`src/rtl/seq_pkg.sv`:
```
// Shared definitions for the sequence-scan controller: FSM state encoding,
// detector pattern-select codes, per-pattern count width and a helper that
// finds the next enabled pattern in a 4-bit mask.
package seq_pkg;

    typedef enum logic [2:0] {
        ST_IDLE  = 3'd0,
        ST_CLR   = 3'd1,
        ST_SHIFT = 3'd2,
        ST_DRAIN = 3'd3,
        ST_NEXT  = 3'd4,
        ST_DONE  = 3'd5
    } state_t;

    localparam logic [1:0] PAT_0 = 2'd0;
    localparam logic [1:0] PAT_1 = 2'd1;
    localparam logic [1:0] PAT_2 = 2'd2;
    localparam logic [1:0] PAT_3 = 2'd3;

    localparam int NUM_PAT = 4;
    localparam int CNT_W   = 5;
    localparam logic [CNT_W-1:0] CNT_MAX = '1;

    // Lowest enabled pattern index at or above 'lo'.
    // Result is {found, index}; index is PAT_0 when nothing is found.
    function automatic logic [2:0] find_en(input logic [3:0] mask, input logic [2:0] lo);
        logic [2:0] res;
        res = {1'b0, PAT_0};
        for (int i = NUM_PAT - 1; i >= 0; i--) begin
            if (mask[i] && (i >= int'(lo))) begin
                res = {1'b1, 2'(i)};
            end
        end
        return res;
    endfunction

endpackage

```
`src/rtl/seq_ser_shift.sv`:
```
// Parallel-load shift register that presents its word MSB first.
// Load has priority over shift; shifting fills zeros from the bottom.
module seq_ser_shift #(
    parameter int WORD_W = 16
) (
    input  logic              clk,
    input  logic              reset,
    input  logic              load,
    input  logic              shift_en,
    input  logic [WORD_W-1:0] load_word,
    output logic              msb
);

    logic [WORD_W-1:0] sr;

    // Shift register: clear on reset, reload on load, move left on shift_en.
    always_ff @(posedge clk) begin
        if (reset) begin
            sr <= '0;
        end else if (load) begin
            sr <= load_word;
        end else if (shift_en) begin
            sr <= {sr[WORD_W-2:0], 1'b0};
        end
    end

    assign msb = sr[WORD_W-1];

endmodule

```
`src/rtl/seq_scan_ctrl.sv`:
```
// Scan controller: for every pattern enabled in the captured mask it clears
// the external detector, streams the captured word through it MSB first,
// keeps sampling a few drain cycles, and counts detector hits per pattern.
// Handshake: start is taken only in IDLE; done is a one-cycle pulse after
// which match_count/match_flags stay stable until the next accepted start.
module seq_scan_ctrl
    import seq_pkg::*;
#(
    parameter int WORD_W    = 16,
    parameter int CLR_CYC   = 2,
    parameter int DRAIN_CYC = 2
) (
    input  logic                       clk,
    input  logic                       reset,
    input  logic                       start,
    input  logic [WORD_W-1:0]          data_word,
    input  logic [3:0]                 pat_mask,
    output logic                       busy,
    output logic                       done,
    output logic                       det_reset,
    output logic                       det_input_seq,
    output logic [1:0]                 det_lookfor_seq,
    input  logic                       det_seq_detected,
    output logic [NUM_PAT*CNT_W-1:0]   match_count,
    output logic [NUM_PAT-1:0]         match_flags
);

    localparam int BIT_W = $clog2(WORD_W + 1);
    localparam logic [BIT_W-1:0] CLR_LAST   = BIT_W'(CLR_CYC - 1);
    localparam logic [BIT_W-1:0] SHIFT_LAST = BIT_W'(WORD_W - 1);
    localparam logic [BIT_W-1:0] DRAIN_LAST = BIT_W'(DRAIN_CYC - 1);

    state_t                         state;
    state_t                         state_next;
    logic [BIT_W-1:0]               cnt;
    logic [WORD_W-1:0]              cword;
    logic [3:0]                     cmask;
    logic [1:0]                     p;
    logic [NUM_PAT-1:0][CNT_W-1:0]  counts;
    logic                           accept;
    logic                           sampling;
    logic                           shift_msb;
    logic [2:0]                     first_hit;
    logic [2:0]                     next_hit;

    assign first_hit = find_en(pat_mask, 3'd0);
    assign next_hit  = find_en(cmask, {1'b0, p} + 3'd1);
    assign sampling  = (state == ST_SHIFT) || (state == ST_DRAIN);

    // The shifter is reloaded during every CLR so each pattern sees the full word.
    seq_ser_shift #(
        .WORD_W (WORD_W)
    ) u_shift (
        .clk       (clk),
        .reset     (reset),
        .load      (state == ST_CLR),
        .shift_en  (state == ST_SHIFT),
        .load_word (cword),
        .msb       (shift_msb)
    );

    // Next-state and Moore outputs; defaults describe the SHIFT/DRAIN/NEXT case.
    always_comb begin
        state_next      = state;
        accept          = 1'b0;
        busy            = 1'b1;
        done            = 1'b0;
        det_reset       = 1'b0;
        det_input_seq   = 1'b0;
        det_lookfor_seq = p;
        case (state)
            ST_IDLE: begin
                busy            = 1'b0;
                det_reset       = 1'b1;
                det_lookfor_seq = PAT_0;
                if (start) begin
                    accept     = 1'b1;
                    state_next = first_hit[2] ? ST_CLR : ST_DONE;
                end
            end
            ST_CLR: begin
                det_reset = 1'b1;
                if (cnt == CLR_LAST) state_next = ST_SHIFT;
            end
            ST_SHIFT: begin
                det_input_seq = shift_msb;
                if (cnt == SHIFT_LAST) state_next = ST_DRAIN;
            end
            ST_DRAIN: begin
                if (cnt == DRAIN_LAST) state_next = ST_NEXT;
            end
            ST_NEXT: begin
                state_next = next_hit[2] ? ST_CLR : ST_DONE;
            end
            ST_DONE: begin
                done       = 1'b1;
                det_reset  = 1'b1;
                state_next = ST_IDLE;
            end
            default: begin
                state_next = ST_IDLE;
            end
        endcase
    end

    // State, phase counter, captured request, pattern index and hit counters.
    always_ff @(posedge clk) begin
        if (reset) begin
            state  <= ST_IDLE;
            cnt    <= '0;
            cword  <= '0;
            cmask  <= '0;
            p      <= PAT_0;
            counts <= '0;
        end else begin
            state <= state_next;
            // The counter restarts at every phase change and rests at 0 in IDLE.
            if ((state_next != state) || (state == ST_IDLE)) begin
                cnt <= '0;
            end else begin
                cnt <= cnt + BIT_W'(1);
            end
            if (accept) begin
                cword  <= data_word;
                cmask  <= pat_mask;
                p      <= first_hit[1:0];
                counts <= '0;
            end else begin
                if ((state == ST_NEXT) && next_hit[2]) begin
                    p <= next_hit[1:0];
                end
                if (sampling && det_seq_detected && (counts[p] != CNT_MAX)) begin
                    counts[p] <= counts[p] + CNT_W'(1);
                end
            end
        end
    end

    assign match_count = counts;

    // A pattern is flagged whenever its count is non-zero.
    always_comb begin
        match_flags = '0;
        for (int i = 0; i < NUM_PAT; i++) begin
            match_flags[i] = |counts[i];
        end
    end

endmodule

```
`config.mk`:
```
export PLATFORM = asap7
export DESIGN_NAME = seq_scan_ctrl
export DESIGN_NICKNAME = d
export VERILOG_FILES = /design/src/rtl/seq_pkg.sv /design/src/rtl/seq_ser_shift.sv /design/src/rtl/seq_scan_ctrl.sv
export SDC_FILE = /design/constraint.sdc
export NUM_CORES = 1
export LEC_CHECK = 0
export BUFFER_PORTS_ARGS = -buffer_cell BUFx2_ASAP7_75t_R
export CAP_MARGIN = 15
export CORE_UTILIZATION = 54
export CORNER = BC
export CTS_BUF_LIST = BUFx8_ASAP7_75t_R
export DETAILED_ROUTE_END_ITERATION = 12
export GPL_ROUTABILITY_DRIVEN = 0
export PLACE_DENSITY = 0.81
export SYNTH_ARGS = -nofsm -noshare
export SYNTH_HDL_FRONTEND = slang
export SYNTH_HIERARCHICAL = 1
export SYNTH_MINIMUM_KEEP_SIZE = 0
export SYNTH_SLANG_ARGS = --single-unit
```
`constraint.sdc`:
```
# times in ps, capacitances in fF
create_clock -name clk -period 200 [get_ports clk]
set_input_delay 10 -clock clk [delete_from_list [all_inputs] [get_ports clk]]
set_output_delay 10 -clock clk [all_outputs]
set_load 0.5 [all_outputs]
```
After elaboration in Yosys (flattened, before gate mapping). Index checks and enable logic that the tools add are counted.

Input bits: 24. Register bits after elaboration: 66. Output and inout bits: 30. Logic and storage cells: 79.

Eq/ne operators: 9. $lt $le $gt $ge: 6. $add $sub $neg: 3. Reduce and logical (&&, ||, !) cells: 20. Multiplexer cells: 31.

Operator list (count): two-way mux 3 bit (14); two-way mux 16 bit (2); bitwise mux 20 bit (1); OR reduction 5 bit (4); one-hot mux 3 bit (5 select lines) (1); adder 5 x 1 -> 5 bit, second input constant (2); binary-select mux 5 bit (select 2 bit) (1); demux 5 bit (select 2 bit) (1); two-way mux 5 bit (2); logical AND 1 bit (8); equality test 3 x 2 -> 1 bit, second input constant (2); equality test 3 bit, second input constant (2); >= comparator 1 x 3 -> 1 bit, first input constant (2); >= comparator 2 x 3 -> 1 bit, first input constant (2); two-way mux 1 bit (6); two-way mux 2 bit (3); equality test 5 x 1 -> 1 bit, second input constant (1); equality test 5 x 4 -> 1 bit, second input constant (1); inequality test 5 bit, second input constant (1); nonzero test 2 bit (2); OR reduction 2 bit (2); adder 2 x 1 -> 3 bit, second input constant (1); equality test 3 x 1 -> 1 bit, second input constant (1); zero test 3 bit (1); other kinds (5) (6).

Logic depth before layout (Yosys ltp). Gate-level depths: netlist of the first run.

Depth in word-level cells: 12. Mapped depth: 8. Gate-level depth less buffers: 6.

By module. The synthesis of the first run kept the hierarchy.

Modules (own cells, without submodules): seq_scan_ctrl (cells each 317, sequential area each 14.288 um2, times used 1, area an instance 40.591 um2); seq_ser_shift (cells each 91, sequential area each 4.666 um2, times used 1, area an instance 12.335 um2).

Worst setup path before layout of the first run. Ideal clock, no wire load.

Path kind: register -> register. From: reg p[1]. To: reg counts (netlist bit match_count[11]). Data required time: 185.0 ps. Buffers on the path: 2. Library setup time: 15.0 ps. Path slack: -8.6 ps. Clock period less this slack: 208.6 ps. Stages on the path, launching flop included: 9. Data arrival time: 193.6 ps. Cells stage by stage: DFFHQNx1 -> BUFx6f -> NAND2x1 -> OA211x2 -> OA222x2 -> AO21x1 -> BUFx6f -> AND3x1 -> AO21x2.

Word-level cells in the longest chain between the ends: 5. Elaborated cells between the ends (all ways): 11. Those cells by class: add/sub (1); order compare (2); eq/ne (1); mux (5); reduce/logical (2).

RTL lines: start, declared (RTL line seq_scan_ctrl.sv:38) `logic [1:0] p;`; start signal, assigned (RTL line seq_scan_ctrl.sv:126) `p <= first_hit[1:0];`; start signal, assigned (RTL line seq_scan_ctrl.sv:130) `p <= next_hit[1:0];`; parallel branches: the longest is 5 deep, another holds adder 5 x 1 -> 5 bit; end signal, assigned by index (RTL line seq_scan_ctrl.sv:133) `counts[p] <= counts[p] + CNT_W'(1);`; end, declared (RTL line seq_scan_ctrl.sv:39) `logic [NUM_PAT-1:0][CNT_W-1:0] counts;`.

Parallel ways; which one is timed is not known. The select of a mux whose other input is x is not followed. A chain may end at the register's enable or synchronous reset.

Worst setup path in the final report of the first run.
From: reg p[1]. To: reg counts (netlist bit match_count[6]).

Same word-level chain as after synthesis.

==> metrics, run 1 <==
Ys Warns 33; Layout area overhead 18.9%; grt ovf 0; Avg Vias per Cell between 6 and 7; Die Width 11.9 um; I/O Buffers 53; wl on M2 376 um; Iteration-0 DRC Markers 116; R2R Path End match_count[6]; WHS Path Cells 3; actual slew at the worst max-slew pin 69.2 ps; R2R Path Start p[1]; Slew headroom between 70% and 80%; H-tree levels 3; Max Root-Sink Buffers 2; hpwl dp about 740 um; Layout Nets 522; Reg power frac 46.7%; Top FF cell, synth DFFHQNx1; area of the multi-input gates 26.8 sq um; PD cells 18,700 mW/mm^2; Data arrival, critical path between 200 and 250 ps; clock slew at reported path FFs 11 ps; I/O pin cnt 54; hold_sp start; register area share after synthesis 35.8%; via count 3,813; clock share of power 34.0%; WL/cell approximately 1.7 um; Psw about 0.31 mW; syn nets around 430; Clk Tree Root Cell BUFx8; clock sink count 65; hold slack 2.68 ps; max-cap violations 0; CP Capture Type flip-flop; worst vdd ir 0.00522 V; Hold Path End match_count[4]; R2R cell count 7; CTS buffer count 9; Ant. Diodes 0; power consumption 1.17 mW; Finish-stage setup viols 0; Worst Skew about 2.2 ps; drt drc 0; share of layout cells above drive strength 1 49.3%; die span in y 11.9 um; TritonCTS clock tree done; Rows 36; FF-to-FF setup slack 1 ps; Sw Ratio 26.8%; Hold Violations, Final 0; CP startpoint kind flip-flop; Slew Limit Fails 0; CP Max Fanout 6; drt total wl 990 um; WL M4 101 um; Yosys cell types 41; RSZ-0062 raised after global routing yes; Period minus WS final 199 ps; vias in the first global route 3,600; kind of critical path flip-flop to flip-flop; Synth Register Bits 65; routed wl M3 about 480 um; DRT Pass-1 Iters 3; Fill cells 480; Core ar. between 90 and 100 sq um; FF/Latch Area approximately 19 sq um; type of the most critical hold path input port to flip-flop; Gate Count Post-Synth 408; Mapped Area 52.9 sq um; syn_area_per_cell between 0.1 and 0.15 sq um; Combinational Power Share 19.3%; first-pass GRT wire length 1600 um; internal power around 0.86 mW; Leakage 45.1 nW; Initial Util a little under three fifths; Tot GR Track Use 8.87%; status finished clean; fin crit share 99.4%; Post-DRT Antenna Nets 0; largest net degree at the start of global routing 23; WP data required 232 ps; Peak Freq 5030 MHz; later-pin clock latency in the skew report between 40 and 50 ps; die area 142 sq um; FFs w/ async S/R, synth 0%
metrics by stage:
step                      utilization, %  instance area [sq um]  cells  setup TNS (ps)  setup slack, ps
final                               65.9                   62.9    573               0             1.25
after global routing                65.9                   62.9    573           -18.4            -3.92
after CTS                           65.2                   62.2    566               0            0.343
after detailed placement            62.7                   59.9    547           -16.1            -3.89
after global placement              62.7                   59.9    547           -5.70            -2.56
after floorplan                        -                   53.0    408           -27.6            -5.52
final cells by class:
cell class,instances,area share [%]
Inverter,61,7.00
Clock buffer,9,2.50
Tap cell,72,3.34
Multi-Input combinational cell,256,42.5
Clock inverter,5,0.510
Sequential cell,65,30.2
Timing Repair Buffer,105,13.9
critical path, stage by stage (launching register included):
cell and delay (ps):
DFFHQNx2 49, BUFx6f 20, NAND2x1 7, OA211x2 23, OA222x2 33, AO21x2 26, AND3x1 19, AO21x2 12
flip-flops by register name (all words and copies together), names as in the netlist:
| signal | cells |
|---|---|
| u_shift/sr | 16 |
| cmask | 3 |
| p | 2 |
| cword | 16 |
| cnt | 5 |
| match_count | 20 |
| state | 3 |
layer usage:
layer | part of all wire [%] | vias up | track usage, %
M2 | 38 | 1996 | 20.3
M3 | 48 | 219 | 17.3
M6 | 0 | 0 | 0
M5 | 3.4 | 0 | 2.96
M4 | 10 | 37 | 2.92
M1 | - | 1561 | -
M7 | 0 | - | 0
cell usage in the layout, fill, tap and decap left out, drive strengths merged, types with 17 or more instances in the layout:
cell type	n
INV	62
AND3	18
DFFHQN	65
AO21	18
BUF	114
NAND2	47
AO32	17
OR2	22
AND2	32
OA211	32
Yosys cell counts, types with 8 or more instances:
master,count,area (sq um)
AO21x1,14,1.22
AO32x2,10,1.31
OA211x2,32,3.73
BUFx2,11,0.802
OR2x2,21,1.84
NOR2x1,11,0.962
AND3x1,17,1.49
NAND3x1,8,1.28
DFFHQNx1,65,19.0
OAI21x1,10,1.17
AND2x2,32,2.80
NAND2x1,47,4.11
INVx1,54,2.36
what timing repair did:
action / 4_1_cts / 5_1_grt
setup buffers: 2 / 5
endpoints found under the hold margin: 4 / 0
pin swaps: 0 / 5
cloned: 0 / 2
hold buffers: 3 / 0
endpoints found under the setup margin: 11 / 10
gates resized for setup: 4 / 4
worst max path at each step:
| stage | startpoint | endpoint | slack (ps) | cells past startpoint |
|---|---|---|---|---|
| 3_3_place_gp | p[1] | match_count[1] | -3 | 7 |
| 3_5_place_dp | p[1] | match_count[1] | -4 | 7 |
| 6_report | p[1] | match_count[6] | 1 | 7 |
| 4_1_cts | p[1] | match_count[12] | 0.3 | 7 |
| 5_1_grt | p[1] | match_count[19] | -4 | 7 |
| 2_1_floorplan | p[1] | match_count[11] | -6 | 8 |
cells by family (layout without fill, tap and decap cells):
family                 Yosys count  after routing  share of synthesized area [%]
AND/OR/NAND/NOR                158            158                           28.0
AO/OA/AOI/OAI                   94             94                           21.2
buffers and inverters           87            180                           13.8
flip-flops                      65             65                           35.8
XOR/XNOR                         4              4                           1.21
power groups by stage:
stage | logic [mW] | registers [mW] | clock network (mW)
final | 0.227 | 0.548 | 0.399
after global placement | 0.217 | 0.561 | 0
after CTS | 0.223 | 0.547 | 0.401
after detailed placement | 0.220 | 0.561 | 0
after floorplan | 0.183 | 0.561 | 0
after global routing | 0.237 | 0.549 | 0.416
(Power assumes the default switching activity.)
==> run 2: changes to the inputs <==
--- a/config.mk
+++ b/config.mk
@@ -5,6 +5,7 @@
 export SDC_FILE = /design/constraint.sdc
 export NUM_CORES = 1
 export LEC_CHECK = 0
+export ABC_AREA = 1
 export BUFFER_PORTS_ARGS = -buffer_cell BUFx2_ASAP7_75t_R
 export CAP_MARGIN = 15
 export CORE_UTILIZATION = 54
@@ -12,7 +13,7 @@
 export CTS_BUF_LIST = BUFx8_ASAP7_75t_R
 export DETAILED_ROUTE_END_ITERATION = 12
 export GPL_ROUTABILITY_DRIVEN = 0
-export PLACE_DENSITY = 0.81
+export PLACE_DENSITY = 0.8
 export SYNTH_ARGS = -nofsm -noshare
 export SYNTH_HDL_FRONTEND = slang
 export SYNTH_HIERARCHICAL = 1
==> metrics, run 2 <==
status finished with violations (was finished clean); failing checks setup timing; commonest cells in the netlist INVx1 (77), DFFHQNx1 (65), AOI21x1 (39), OAI21x1 (39), OA21x2 (38) (was DFFHQNx1 (65), INVx1 (54), NAND2x1 (47)); RSZ-0062 raised after global routing yes (unchanged); design area 70.6 sq um (was 62.9 sq um); Max Root-Sink Buffers 2 (unchanged); slowest stage delay, CP 50 ps (was 49 ps); H-tree levels 3 (unchanged); Peak Freq 4690 MHz (was 5030 MHz); Synth area leaders DFFHQNx1 (33%), AOI21x1 (8.0%), OAI21x1 (8.0%) (was DFFHQNx1 (36%), NAND2x1 (7.8%), OA211x2 (7.1%)); Ys Warns 33 (unchanged); Worst Skew 2.10 ps (was 2.20 ps); setup TNS -188 ps (was 0 ps); clock slew at reported path FFs 11 ps (about the same); hold_sp pat_mask[0] (was start); CP Launch Point p[0] (was p[1]); first-pass GRT wire length 1870 um (was 1600 um); later-pin clock latency in the skew report 41 ps (about the same); clock share of power 34.8% (was 34.0%); placed cells 603 (was 547); Reg power frac 42.0% (was 46.7%); wl on M2 424 um (was 376 um); CP startpoint kind flip-flop (unchanged); drt drc 0 (unchanged); I/O pin cnt 54 (unchanged); WP data required 229 ps (was 232 ps); Rows 37 (was 36); Slowest-stage cell, CP DFFHQNx2 (unchanged); vias in the first global route 4,087 (was 3,600); FF-to-FF setup slack -13 ps (was 1 ps); final non-filler cell total 660 (was 573); post-synth top area cell DFFHQNx1 (unchanged); grt ovf 0 (unchanged); share of layout cells above drive strength 1 42.5% (was 49.3%); Slew Limit Fails 0 (unchanged); TritonCTS clock tree done (unchanged); final worst slack -13.1 ps (was 1.25 ps); Core ar. 102 sq um (was 95.5 sq um); WHS Path Cells 5 (was 3); Layout Nets 605 (was 522); Sw Ratio 28.7% (was 26.8%); syn nets 475 (was 432); CP Capture Type flip-flop (unchanged); syn_area_per_cell 0.126 sq um (was 0.130 sq um); power consumption 1.27 mW (was 1.17 mW); CP Max Fanout 11 (was 6); max-cap violations 0 (unchanged); Leakage 46.7 nW (was 45.1 nW); commonest non-fill, non-tap cell in the layout BUFx2 (was DFFHQNx1); type of the most critical hold path input port to flip-flop (unchanged); CTS buffer count 9 (unchanged); Avg Vias per Cell 6.29 (was 6.65); die span in y 12.3 um (was 11.9 um); Top FF cell, synth DFFHQNx1 (unchanged); Data arrival, critical path 242 ps (was 231 ps); Ant. Diodes 0 (unchanged); hpwl dp 796 um (was 744 um); PD cells 18,000 mW/mm^2 (was 18,700 mW/mm^2); count leader, synth INVx1 (was DFFHQNx1); Psw 0.366 mW (was 0.314 mW); routed wl M3 552 um (was 479 um); FFs w/ async S/R, synth 0% (unchanged); I/O Buffers 53 (unchanged); Gate Count Post-Synth 451 (was 408); largest net degree at the start of global routing 32 (was 23); Slew headroom 64.6% (was 78.4%); Layout area overhead 24.1% (was 18.9%); WL/cell 1.66 um (was 1.73 um); R2R cell count 10 (was 7); Hold Violations, Final 0 (unchanged); Die Width 12.3 um (was 11.9 um); drt total wl 1100 um (was 990 um); max reg flops 20 (unchanged); Tot GR Track Use 9.58% (was 8.87%); Period minus WS final 213 ps (was 199 ps); Initial Util 55.8% (was 55.4%); fin crit share 107% (was 99.4%); hold slack 7.61 ps (was 2.68 ps); Mapped Area 56.9 sq um (was 52.9 sq um); critical path, cell by cell BUFx6f > NOR2x1 > OAI21x1 > NAND2x1 > NAND2x2 > NOR3x1 > AOI21x1 > BUFx6f > NAND3x1 > AOI21x1 (was BUFx6f > NAND2x1 > OA211x2 > OA222x2 > AO21x2 > AND3x1 > AO21x2); internal power 0.906 mW (was 0.859 mW); Post-DRT Antenna Nets 0 (unchanged); Yosys cell types 39 (was 41); Iteration-0 DRC Markers 82 (was 116); register area share after synthesis 33.3% (was 35.8%); via count 4,149 (was 3,813); share of the synthesized area in the top cell type 33.3% (was 35.8%); R2R Path End match_count[15] (was match_count[6]); worst vdd ir 0.00721 V (was 0.00522 V); Hold Path End p[1] (was match_count[4]); Final Util 69.2% (was 65.9%); Synth Register Bits 65 (unchanged); Combinational Power Share 23.2% (was 19.3%); most frequent cells in the layout BUFx2 (93), INVx1 (79), DFFHQNx1 (64) (was DFFHQNx1 (61), BUFx2 (57), INVx1 (54)); die area 150 sq um (was 142 sq um); DRT Pass-1 Iters 4 (was 3); actual slew at the worst max-slew pin 113 ps (was 69.2 ps); WL M4 84 um (was 101 um); kind of critical path flip-flop to flip-flop (unchanged); clock sink count 65 (unchanged); pre-CTS setup slack -13.8 ps (was -3.89 ps); Clk Tree Root Cell BUFx8 (unchanged); Finish-stage setup viols 20 (was 0); area post-placement 65.3 sq um (was 59.9 sq um); R2R Path Start p[0] (was p[1])
## run 2: worst max path at each step
stage | to | slack, ps
after floorplan | match_count[0] | -23
after global placement | match_count[14] | -10
after detailed placement | match_count[14] | -14
after CTS | match_count[17] | -11
after global routing | match_count[17] | -20
final | match_count[15] | -13
## run 2: what timing repair did
action / 4_1_cts / 5_1_grt
resized for setup: 1 / 2
setup buffers: 0 / 2
hold buffers: 40 / 0
pin swaps: 1 / 2
endpoints found under the hold margin: 20 / 0
setup endpoints to repair: 20 / 26
## run 2: power groups by stage
stage	logic, mW	registers, mW	clock network, mW
6_report	0.295	0.535	0.442
5_1_grt	0.307	0.535	0.460
4_1_cts	0.292	0.535	0.446
3_5_place_dp	0.275	0.549	0
3_3_place_gp	0.272	0.548	0
2_1_floorplan	0.221	0.546	0
## run 2: kinds of logic (layout without fill, tap and decap cells)
group / after synthesis / count (layout) / share of synthesized area, %
xor gates and xnor gates: 7 / 7 / 1.97
and+or+nand+nor: 140 / 140 / 27.0
AOI/OAI and AO/OA: 133 / 133 / 26.5
DFF: 65 / 65 / 33.3
buffers and inverters: 106 / 241 / 11.2
## run 2: layout make-up
type | instances | area, sq um
Clock buffer | 11 | 1.92
Clock inverter | 5 | 0.277
Fill cell | 506 | 31.4
Inverter | 85 | 4.07
Multi-Input combinational cell | 280 | 31.8
Sequential cell | 65 | 19.0
Tap cell | 74 | 2.16
Timing Repair Buffer | 140 | 11.4
## run 2: worst max-delay path, delay by kind of cell (launching register included)
family / cells / cell delay [ps]
buffers and inverters: 2 / 41
DFF: 1 / 50
and+or+nand+nor: 5 / 62
AOI/OAI and AO/OA: 3 / 43
## run 2: per-layer routing
metal,global-route usage [%],share of wire [%]
M3,19.4,50
M2,21.2,39
M4,3.54,7.7
M6,0,0
M7,0,0
M5,2.64,3.0
==> run 3: changes to the inputs <==
--- a/config.mk
+++ b/config.mk
@@ -8,6 +8,7 @@
 export ABC_AREA = 1
 export BUFFER_PORTS_ARGS = -buffer_cell BUFx2_ASAP7_75t_R
 export CAP_MARGIN = 15
+export CORE_ASPECT_RATIO = 0.9
 export CORE_UTILIZATION = 54
 export CORNER = BC
 export CTS_BUF_LIST = BUFx8_ASAP7_75t_R
==> metrics, run 3 (same netlist as run 2, synthesis figures left out) <==
Period minus WS final 219 ps (was 213 ps); Leakage 47.0 nW (was 46.7 nW); Max Root-Sink Buffers 2 (unchanged); I/O Buffers 53 (unchanged); later-pin clock latency in the skew report 41 ps (about the same); design area 70.6 sq um (about the same); FF-to-FF setup slack -19 ps (was -13 ps); R2R Path Start p[0] (unchanged); drt drc 0 (unchanged); Hold Path End state[2] (was p[1]); die span in y 11.7 um (was 12.3 um); Psw 0.378 mW (was 0.366 mW); CTS buffer count 9 (unchanged); Layout Nets 605 (unchanged); Iteration-0 DRC Markers 73 (was 82); largest net degree at the start of global routing 32 (unchanged); Rows 35 (was 37); Fill cells 505 (was 506); commonest non-fill, non-tap cell in the layout BUFx2 (unchanged); RSZ-0062 raised after global routing yes (unchanged); actual slew at the worst max-slew pin 60.1 ps (was 113 ps); Initial Util 56.0% (was 55.8%); Layout area overhead 24.0% (was 24.1%); failing checks setup timing (unchanged); H-tree levels 3 (unchanged); WL/cell 1.65 um (was 1.66 um); Core ar. 102 sq um (about the same); DRT Pass-1 Iters 4 (unchanged); status finished with violations (unchanged); die area 150 sq um (about the same); grt ovf 0 (unchanged); share of layout cells above drive strength 1 42.7% (was 42.5%); Tot GR Track Use 9.29% (was 9.58%); clock share of power 33.5% (was 34.8%); WP data required 232 ps (was 229 ps); Post-DRT Antenna Nets 0 (unchanged); Slowest-stage cell, CP DFFHQNx1 (was DFFHQNx2); Hold Violations, Final 0 (unchanged); CP Capture Type flip-flop (unchanged); CP startpoint kind flip-flop (unchanged); max-cap violations 0 (unchanged); Worst Skew 3.06 ps (was 2.10 ps); max reg flops 20 (unchanged); placed cells 593 (was 603); Finish-stage setup viols 20 (unchanged); Avg Vias per Cell 6.33 (was 6.29); Reg power frac 42.9% (was 42.0%); R2R Path End match_count[3] (was match_count[15]); Data arrival, critical path 252 ps (was 242 ps); vias in the first global route 4,160 (was 4,087); final worst slack -19.4 ps (was -13.1 ps); Ant. Diodes 0 (unchanged); hold slack 0.809 ps (was 7.61 ps); crit path buf inv count 3 (was 2); setup TNS -340 ps (was -188 ps); critical path, cell by cell BUFx6f > INVx6 > NOR2x1 > OAI21x1 > NAND2x1 > NAND2x2 > NOR3x1 > AOI21x1 > BUFx6f > NAND2x2 > AND2x4 > NOR2x2 (was BUFx6f > NOR2x1 > OAI21x1 > NAND2x1 > NAND2x2 > NOR3x1 > AOI21x1 > BUFx6f > NAND3x1 > AOI21x1); hpwl dp 785 um (was 796 um); Peak Freq 4560 MHz (was 4690 MHz); WHS Path Cells 4 (was 5); pre-CTS setup slack -18.0 ps (was -13.8 ps); type of the most critical hold path input port to flip-flop (unchanged); most frequent cells in the layout BUFx2 (92), INVx1 (76), DFFHQNx1 (65) (was BUFx2 (93), INVx1 (79), DFFHQNx1 (64)); Slew headroom 81.2% (was 64.6%); Final Util 69.5% (was 69.2%); CP Max Fanout 8 (was 11); kind of critical path flip-flop to flip-flop (unchanged); clock sink count 65 (unchanged); first-pass GRT wire length 1840 um (was 1870 um); Sw Ratio 30.4% (was 28.7%); Clk Tree Root Cell BUFx8 (unchanged); PD cells 17,600 mW/mm^2 (was 18,000 mW/mm^2); hold_sp pat_mask[1] (was pat_mask[0]); power consumption 1.24 mW (was 1.27 mW); family with the most delay on the worst path simple AND/OR/NAND/NOR gates (unchanged); Slew Limit Fails 0 (unchanged); Combinational Power Share 23.6% (was 23.2%); fin crit share 110% (was 107%); area post-placement 64.6 sq um (was 65.3 sq um); worst vdd ir 0.0110 V (was 0.00721 V); R2R cell count 12 (was 10); internal power 0.865 mW (was 0.906 mW); via count 4,152 (was 4,149); TritonCTS clock tree done (unchanged); final non-filler cell total 656 (was 660); clock slew at reported path FFs 12 ps (was 11 ps); drt total wl 1080 um (was 1100 um); I/O pin cnt 54 (unchanged); slowest stage delay, CP 40 ps (was 50 ps); Die Width 12.8 um (was 12.3 um)
[run 3: cell types whose count changed in the layout (fill, tap and decap cells not counted), moves of 2 or more]
cell,before,now
BUFx3,39,36
BUFx6f,8,12
BUFx8,11,9
INVx1,79,76
INVx2,4,8
INVx4,1,3
[run 3: routing by layer]
metal / vias to the layer above / GRT usage [%] / wire, um
M1: 1721 / - / -
M2: 2202 / 20.7 / 433
M3: 183 / 18.5 / 521
M4: 46 / 3.04 / 88
M5: 0 / 3.05 / 39
M6: 0 / 0 / 0
M7: - / 0 / 0
[run 3: worst register-to-register path, delay by kind of cell (launching register included)]
family,cells,stage delay (ps)
flops,1,40
compound gates,2,26
simple gates,7,96
buf+inv,3,49
[run 3: worst max-delay path by stage]
stage	slack, ps	to	cells after the start	start
6_report	-19	match_count[3]	12	p[0]
5_1_grt	-24	match_count[7]	11	p[0]
4_1_cts	-14	match_count[4]	11	p[0]
3_5_place_dp	-18	match_count[9]	11	p[0]
3_3_place_gp	-14	match_count[9]	11	p[0]
2_1_floorplan	-23	match_count[0]	12	p[1]
[run 3: area by class of cell]
class                   count  area (sq um)  area share (%)
clock inverters             7         0.452           0.640
well taps                  70          2.04            2.89
flip-flops and latches     65          19.0            26.9
inverters                  85          4.11            5.83
repair buffers            140          11.6            16.4
multi-input cells         280          31.8            45.1
clock buffers               9          1.57            2.23
[run 3: power groups by stage]
stage          sequential (mW)  clock (mW)  combinational [mW]
6_report                 0.533       0.417               0.294
5_1_grt                  0.533       0.431               0.306
2_1_floorplan            0.546           0               0.221
3_5_place_dp             0.547           0               0.269
3_3_place_gp             0.547           0               0.268
4_1_cts                  0.533       0.417               0.293
[run 3: timing repair]
| action | in CTS | in global routing |
|---|---|---|
| cloned | 1 | 0 |
| hold endpoints to repair | 21 | 0 |
| setup endpoints to repair | 20 | 21 |
| gates resized for setup | 8 | 2 |
| pin swaps | 7 | 10 |
| hold buffers | 39 | 0 |
| setup buffers | 4 | 3 |
